## config.mk

```make
export PLATFORM = asap7
export DESIGN_NAME = seg_scroll_ctrl
export DESIGN_NICKNAME = d
export VERILOG_FILES = /design/src/rtl/seg_scroll_ctrl.sv
export SDC_FILE = /design/constraint.sdc
export NUM_CORES = 1
export LEC_CHECK = 0
export ABC_AREA = 1
export CAP_MARGIN = 25
export CORE_MARGIN = 0.75
export CORE_UTILIZATION = 30
export CORNER = BC
export DETAILED_ROUTE_END_ITERATION = 12
export DONT_BUFFER_PORTS = 1
export PLACE_DENSITY = 0.55
export SYNTH_ARGS = -nofsm -noshare
export SYNTH_HDL_FRONTEND = slang
export SYNTH_SLANG_ARGS = --single-unit
```

## constraint.sdc

```tcl
# times in ps, capacitances in fF
create_clock -name clk -period 655 [get_ports clk]
set_clock_uncertainty 10 [all_clocks]
set_input_delay 32.75 -clock clk [delete_from_list [all_inputs] [get_ports clk]]
set_output_delay 32.75 -clock clk [all_outputs]
set_load 2 [all_outputs]
```

## src/rtl/seg_scroll_ctrl.sv

```systemverilog
// Scrolling window over a 16-entry 4-bit message, feeding char3..char0 to the digit mux.
// Optional reverse scrolling (dir input) is compiled in with `define SEG_SCROLL_REVERSE_EN.
module seg_scroll_ctrl #(
  parameter int SCROLL_DIV = 25000000,
  parameter int PRE_W      = 26
) (
  input  logic       clk,
  input  logic       reset,
  input  logic       start,
  input  logic       pause,
  input  logic       stop,
`ifdef SEG_SCROLL_REVERSE_EN
  input  logic       dir,
`endif
  input  logic [3:0] msg_len,
  input  logic       wr_en,
  input  logic [3:0] wr_addr,
  input  logic [3:0] wr_data,
  output logic [3:0] char3,
  output logic [3:0] char2,
  output logic [3:0] char1,
  output logic [3:0] char0,
  output logic       busy,
  output logic       wrap,
  output logic [1:0] dbg_state
);

  typedef enum logic [1:0] {
    S_IDLE  = 2'd0,
    S_RUN   = 2'd1,
    S_PAUSE = 2'd2
  } state_t;

  localparam logic [PRE_W-1:0] PRE_LAST = PRE_W'(SCROLL_DIV - 1);

  state_t           state;
  logic [PRE_W-1:0] pre;
  logic [3:0]       ptr;
  logic [3:0]       mem [16];

  logic       tick;
  logic [4:0] len;
  logic [3:0] ptr_step;
  logic       step_wraps;

  assign dbg_state = state;
  assign len       = {1'b0, msg_len} + 5'd1;
  // A tick only happens on a clock where the FSM stays in RUN.
  assign tick      = (state == S_RUN) && !stop && !pause && (pre == PRE_LAST);

  always_comb begin
    ptr_step   = (ptr == msg_len) ? 4'd0 : ptr + 4'd1;
    step_wraps = (ptr == msg_len);
`ifdef SEG_SCROLL_REVERSE_EN
    if (dir) begin
      ptr_step   = (ptr == 4'd0) ? msg_len : ptr - 4'd1;
      step_wraps = (ptr == 4'd0);
    end
`endif
  end

  // Full modulo: ptr may briefly exceed the length right after msg_len shrinks.
  function automatic logic [3:0] win_idx(input logic [3:0] p, input logic [1:0] off,
                                         input logic [4:0] l);
    logic [4:0] s;
    s = {1'b0, p} + {3'b000, off};
    return 4'(s % l);
  endfunction

  always_ff @(posedge clk) begin
    if (reset) begin
      state <= S_IDLE;
      pre   <= '0;
      ptr   <= '0;
      busy  <= 1'b0;
      wrap  <= 1'b0;
      char3 <= '0;
      char2 <= '0;
      char1 <= '0;
      char0 <= '0;
      for (int i = 0; i < 16; i++) mem[i] <= '0;
    end else begin
      wrap <= 1'b0;

      if (stop) begin
        state <= S_IDLE;
        busy  <= 1'b0;
        pre   <= '0;
      end else if (pause) begin
        if (state == S_RUN) state <= S_PAUSE;
      end else if (start && state != S_RUN) begin
        state <= S_RUN;
        busy  <= 1'b1;
      end else if (state == S_RUN) begin
        pre <= (pre == PRE_LAST) ? '0 : pre + 1'b1;
      end

      if (ptr > msg_len || stop) begin
        ptr <= '0;
      end else if (tick) begin
        ptr  <= ptr_step;
        wrap <= step_wraps;
      end

      if (wr_en) mem[wr_addr] <= wr_data;

      char3 <= mem[win_idx(ptr, 2'd0, len)];
      char2 <= mem[win_idx(ptr, 2'd1, len)];
      char1 <= mem[win_idx(ptr, 2'd2, len)];
      char0 <= mem[win_idx(ptr, 2'd3, len)];
    end
  end

endmodule

```

==> impl_metrics.ini, run 1 <==
[status]
status = finished clean

[clock_network]
cts_resized = 0
cts.sinks = 114
cts_buffers = 17
insertion_delay_ps = 69
cts.clk_slew.worst_paths_ps = 11
cts_setup_buffers = 0
cts_buffer_depth = 2
ctsHoldBuffers = 24
root_buffer = BUFx8
cts_tree = built
htreeDepth = 4

[floorplanning]
dieArea_sq_um = 647.9
fp.dieW_microns = 25.45
die_y_microns = 25.45
pin_count = 38
start_util_pct = 30.28
core_area_sq_um = 568.4
rows = 88

[placement]
place.gp.congestion = 0.5759
placedCellCount = 1570
numPortBuffers = 0
hpwl_mm = 3.156

[run]
cap_violations = 0

[power_and_ir_drop]
leakagePower_nw = 106.9
powerDensity_nw_per_um2 = 5194
peakVddDrop_mv = 2.481

[finish]
final_cells = 1626
multi_input_area_sq_um = 116.1
mostFrequentLayoutCell = AOI21x1
diodes = 0
most-common-layout-cells = AOI21x1, INVx1, OAI21x1
regArea_sq_um = 33.24
drive_gt1_share_pct = 12.21
finish.utilization_pct = 31.18
final_nets = 1462
syn_to_final_growth_pct = 2.956
fillCellCount = 2701

[synth]
yosysWarnings = 1
syn_avg_cell_area_sq_um = 0.1127
synth_area_sq_um = 172.1
synthCells = 1527
ys_ff_latch = 114
synth.yosys.seq_area_share_pct = 19.31
synth_top_cell_by_area = AOI21x1
yosysTopAreaCellShare_pct = 27.10
yosysUniqueCellTypes = 35
ys_top_cells_by_area = AOI21x1, DFFHQNx1, OAI21x1, BUFx2, INVx1
synth-main-ff-cell = DFFHQNx1
async_flop_share_pct = 0
syn_nets = 1552

[drt]
wirelength_mm = 4.171
drt-initial-drc-count = 281
drtAntennaViolNets = 0
viasPerCell = 7.931
remaining_drc_errors = 0
vias = 12896
m4_length_microns = 264
wl_m2_mm = 1.811
first_pass_iters = 7
m3_length_mm = 2.036
post_drt_wl_per_cell_microns = 2.565

[global_routing]
grt_max_degree = 37
grt_use_total_pct = 7.953
grt.overflow.total = 0
grt_pass1_vias = 11760
grt_pass1_wl_mm = 6.470

[timing]
clock.fmax_ghz = 1.673
period_share_pct = 91.26
finalHoldViolCount = 0
fin_setup_tns_ps = 0
tightest_slew_ps = 175.8
setup_violations = 0
maxSlewViolCount = 0
relSlewSlack_pct = 45.07
rsz0062_at_grt = no
layout_min_cycle_time_ps = 597.7

[setup_path]
critical_path_class = register to register
crit_start = ptr[2]
slowest_delay_ps = 62
cp_data_arrival_time_ps = 646
path_max_fanout = 13
required_ps = 703
cp-end-kind = register
slowest_stage = DFFHQNx1
critPathLaunchType = register
timing.rr.start = ptr[2]

[worst_hold_path]
hp-class = input pin to register
min-delay-start = wr_addr[3]
-- where the power goes --
group / switching, mW / total [mW] / internal [mW]
Clock: 0.162 / 0.436 / 0.274
Sequential: 0.00586 / 0.273 / 0.268
Combinational: 0.158 / 0.211 / 0.0531
-- final cells by class --
class | count | area share, %
sequential | 114 | 18.76
timing repair buffer | 55 | 2.847
clock buffer | 18 | 3.241
inverter | 224 | 5.644
multi-input combinational | 1025 | 65.54
clock inverter | 14 | 1.078
tap | 176 | 2.896
-- synthesized netlist by cell type (2+ instances only) --
master and count:
NAND2x2 4, BUFx3 8, BUFx4f 3, INVx3 4
AND5x1 2, OR5x1 2, BUFx2 145, OA21x2 15
NOR3x1 8, NOR2x2 4, INVx2 6, AND2x2 23
DFFHQNx1 114, INVx1 214, OR4x1 2, OAI22x1 2
AND3x1 47, OAI21x1 210, NOR2x1 58, BUFx6f 7
XNOR2x2 2, AOI211x1 2, MAJx2 2, OA211x2 9
XOR2x2 21, NAND3x1 29, AO32x1 65, NAND2x1 77
AND4x1 5, AO21x1 27, FAx1 7, AOI21x1 400
-- registers in the layout (all words and copies together), names as in the netlist, 2 cells and up --
register,count
pre,26
char3,4
mem,64
char0,4
ptr,4
char2,4
dbg_state,2
char1,4
-- worst max-delay path: cells and delay by family, from the launching register on --
| kind | cells | cell delay (ps) |
|---|---|---|
| buffers and inverters | 6 | 96 |
| adders and majority gates | 3 | 67 |
| and+or+nand+nor | 10 | 181 |
| AOI/OAI and AO/OA | 9 | 169 |
| DFF | 1 | 62 |
-- layer usage --
layer | global-route usage, % | vias to the layer above | part of all wire, %
M7 | 0 | - | 0
M6 | 0 | 0 | 0
M5 | 1.502 | 0 | 1.4
M4 | 1.722 | 50 | 6.3
M3 | 15.59 | 589 | 49
M2 | 19.75 | 7258 | 43
M1 | - | 4999 | -
-- metrics by stage --
stage / setup WS [ps] / cell area (sq um) / hold WS [ps] / total power, mW
4_1_cts: 48.22 / 177.2 / 2.379 / 0.9240
3_3_place_gp: 59.67 / 167.8 / 28.75 / 0.4833
6_report: 57.28 / 177.2 / 2.761 / 0.9205
3_5_place_dp: 50.37 / 167.8 / 28.24 / 0.4843
5_1_grt: 25.63 / 177.2 / 1.875 / 0.9437
2_1_floorplan: 115.3 / 172.1 / 26.81 / 0.4798
-- cell families (layout without fill, tap and decap cells) --
group                    count (synthesis)  count (layout)  synth area share, %
AO/OA/AOI/OAI                          731             731                49.07
buffers and inverters                  388             311                13.21
AND/OR/NAND/NOR                        262             262                15.28
flip-flops                             114             114                19.31
XOR/XNOR                                23              23                2.143
adder cells (fa/ha/maj)                  9               9               0.9826
-- final timing paths --
path         slack (ps)    endpoint  cells after the start
max                  57    char1[2]                     28
min reg2reg          29      pre[5]                      1
max reg2reg          57    char1[2]                     28
min                   3  mem[13][2]                      2
Power figures use the tool's default switching activity.
==> run 2, diff against run 1 <==
Settings changed: ABC_AREA 1 to 0.
==> impl_metrics.ini, run 2 <==
[placement]
hpwl_mm = 3.235
place.gp.congestion = 0.5884
numPortBuffers = 0
placed_area_sq_um = 160.7

[synth]
synth_comb_area_leader = compound AO/OA/AOI/OAI gates
synthXorXnorAreaFrac_pct = 5.152
ys_ff_latch = 114
synth-main-ff-cell = DFFHQNx1
yosysUniqueCellTypes = 44
synth_top_cell_by_area = DFFHQNx1
async_flop_share_pct = 0
syn_avg_cell_area_sq_um = 0.1144
synth_area_sq_um = 165.0
synthCells = 1442
synth_common_cells = NAND2x1, AO21x1, BUFx2
yosysWarnings = 1
syn_nets = 1467
ys_top_cells_by_area = DFFHQNx1, NAND2x1, AO21x1, AND2x2, OA21x2
synth-simple-area-share_pct = 31.71
synth-compound-area-share_pct = 33.75
yosysTopAreaCellShare_pct = 20.15
synth_fa_ha_area_share_pct = 1.184
synth_most_common_cell = NAND2x1
synth.yosys.seq_area_share_pct = 20.15

[drt]
wirelength_mm = 4.804
vias = 13402
remaining_drc_errors = 0
drtAntennaViolNets = 0
first_pass_iters = 4
drt-initial-drc-count = 350
post_drt_wl_per_cell_microns = 3.083
viasPerCell = 8.602

[setup_path]
slowest_delay_ps = 64
cpMostUsedCell = XNOR2x2
path_cells = INVx1, XNOR2x2, NAND2x1, OA222x2, OR2x2, XNOR2x2, FAx1, INVx1, OA21x2, FAx1, AOI221x1, OR4x1, OA211x2, XNOR2x2, AND2x2, OAI21x1, AND5x1, AO31x2
slowest_stage = DFFHQNx1
critical_path_class = register to register
path_max_fanout = 32
cp_data_arrival_time_ps = 664
critPathLaunchType = register
rrSetupSlack_ps = 31
required_ps = 695
cp-end-kind = register
critical_path.top_delay_family = compound AO/OA/AOI/OAI gates
critPathBufInv = 2

[global_routing]
grt.overflow.total = 0
grt_max_degree = 59
grt_use_total_pct = 9.186
grt_pass1_wl_mm = 6.930
grt_pass1_vias = 11545

[timing]
finalHoldViolCount = 0
tightest_slew_ps = 246.7
fin_setup_tns_ps = 0
relSlewSlack_pct = 22.92
maxSlewViolCount = 0
setup_violations = 0
period_share_pct = 95.27
rsz0062_at_grt = no
clock.fmax_ghz = 1.602
layout_min_cycle_time_ps = 624.0

[floorplanning]
core_area_sq_um = 544.2
start_util_pct = 30.32
dieArea_sq_um = 622.5
fp.dieW_microns = 24.95
die_y_microns = 24.95
pin_count = 38
rows = 86

[finish]
most-common-layout-cells = NAND2x1, AO21x1, AND2x2
fillCellCount = 2526
mostFrequentLayoutCell = NAND2x1
drive_gt1_share_pct = 30.59
diodes = 0
largest_reg_flops = 64
final_area_sq_um = 171.2
final_nets = 1398
syn_to_final_growth_pct = 3.747
top_register = mem
reg_top3 = mem (64), pre (26)

[run]
cap_violations = 0

[power_and_ir_drop]
peakVddDrop_mv = 2.224
leakagePower_nw = 116.7
powerDensity_nw_per_um2 = 5841

[clock_network]
htreeDepth = 4
cts_buffers = 17
cts.clk_slew.worst_paths_ps = 10
cts_buffer_depth = 2
cts_tree = built
insertion_delay_ps = 63
root_buffer = BUFx8
cts.sinks = 114

[status]
status = finished clean

[worst_hold_path]
hp-class = input pin to register
[run 2: changes by cell type in the layout (fill, tap and decap cells not counted), sizes merged, moves of 33 or more]
cell	change
AOI21	-377
XNOR2	+36
OR3	+68
INV	-152
OA21	+74
AO221	+33
AO21	+124
NAND2	+101
NOR2	-35
AND4	+34
OAI21	-133
AND2	+97
AO32	-41
OR2	+33
[run 2: final timing paths]
kind	cells after the start	startpoint	end
max	18	ptr[3]	char0[3]
min	5	pause	pre[0]
max reg2reg	18	ptr[3]	char0[3]
min reg2reg	2	pre[24]	pre[25]
[run 2: logic make-up after synthesis]
family                     Yosys count
and+or+nand+nor                    572
AOI/OAI and AO/OA                  485
buffers and inverters              207
DFF                                114
xor gates and xnor gates            53
adders and majority gates           11
[run 2: final cells by class]
| class | count | area (sq um) | share of cell area [%] |
|---|---|---|---|
| clock inverters | 11 | 1.502 | 0.8774 |
| well taps | 172 | 5.016 | 2.930 |
| multi-input cells | 1121 | 118.4 | 69.21 |
| repair buffers | 44 | 3.324 | 1.942 |
| inverters | 75 | 3.339 | 1.951 |
| flip-flops and latches | 114 | 33.24 | 19.42 |
| clock buffers | 21 | 6.284 | 3.672 |
[run 2: per-layer routing]
layer	up-vias	global-route usage (%)	wire length [microns]
M1	5004	-	-
M2	7492	21.33	1931
M3	807	19.06	2392
M4	99	1.944	363
M5	0	2.030	116
M6	0	0	0
M7	-	0	0
[run 2: tightest hold or removal path: cells and delay by family]
kind / cells / cell delay [ps]
AND/OR/NAND/NOR: 3 / 29
buffers and inverters: 2 / 24
[run 2: what timing repair did]
action                    CTS  global route
hold endpoints to repair   87             0
gates resized for setup     0             0
setup buffers               0             0
hold buffers               36             0
[run 2: metrics by stage]
stage | util (%) | hold WS (ps) | setup WS [ps] | cells | power, mW
finish | 31.45 | 2.738 | 30.97 | 1558 | 0.9997
global route | 31.45 | 3.664 | 14.80 | 1558 | 1.024
CTS | 31.45 | 0.03283 | 39.10 | 1558 | 1.004
detailed placement | 29.54 | 28.30 | 35.60 | 1490 | 0.5491
global placement | 29.54 | 27.86 | 43.13 | 1490 | 0.5477
floorplan | - | 26.33 | 87.45 | 1442 | 0.5354
[run 2: power by group]
group	switching (mW)	internal [mW]	leakage (nW)
Sequential	0.0127	0.279	18.8
Combinational	0.138	0.125	90.8
Clock	0.156	0.288	7.18
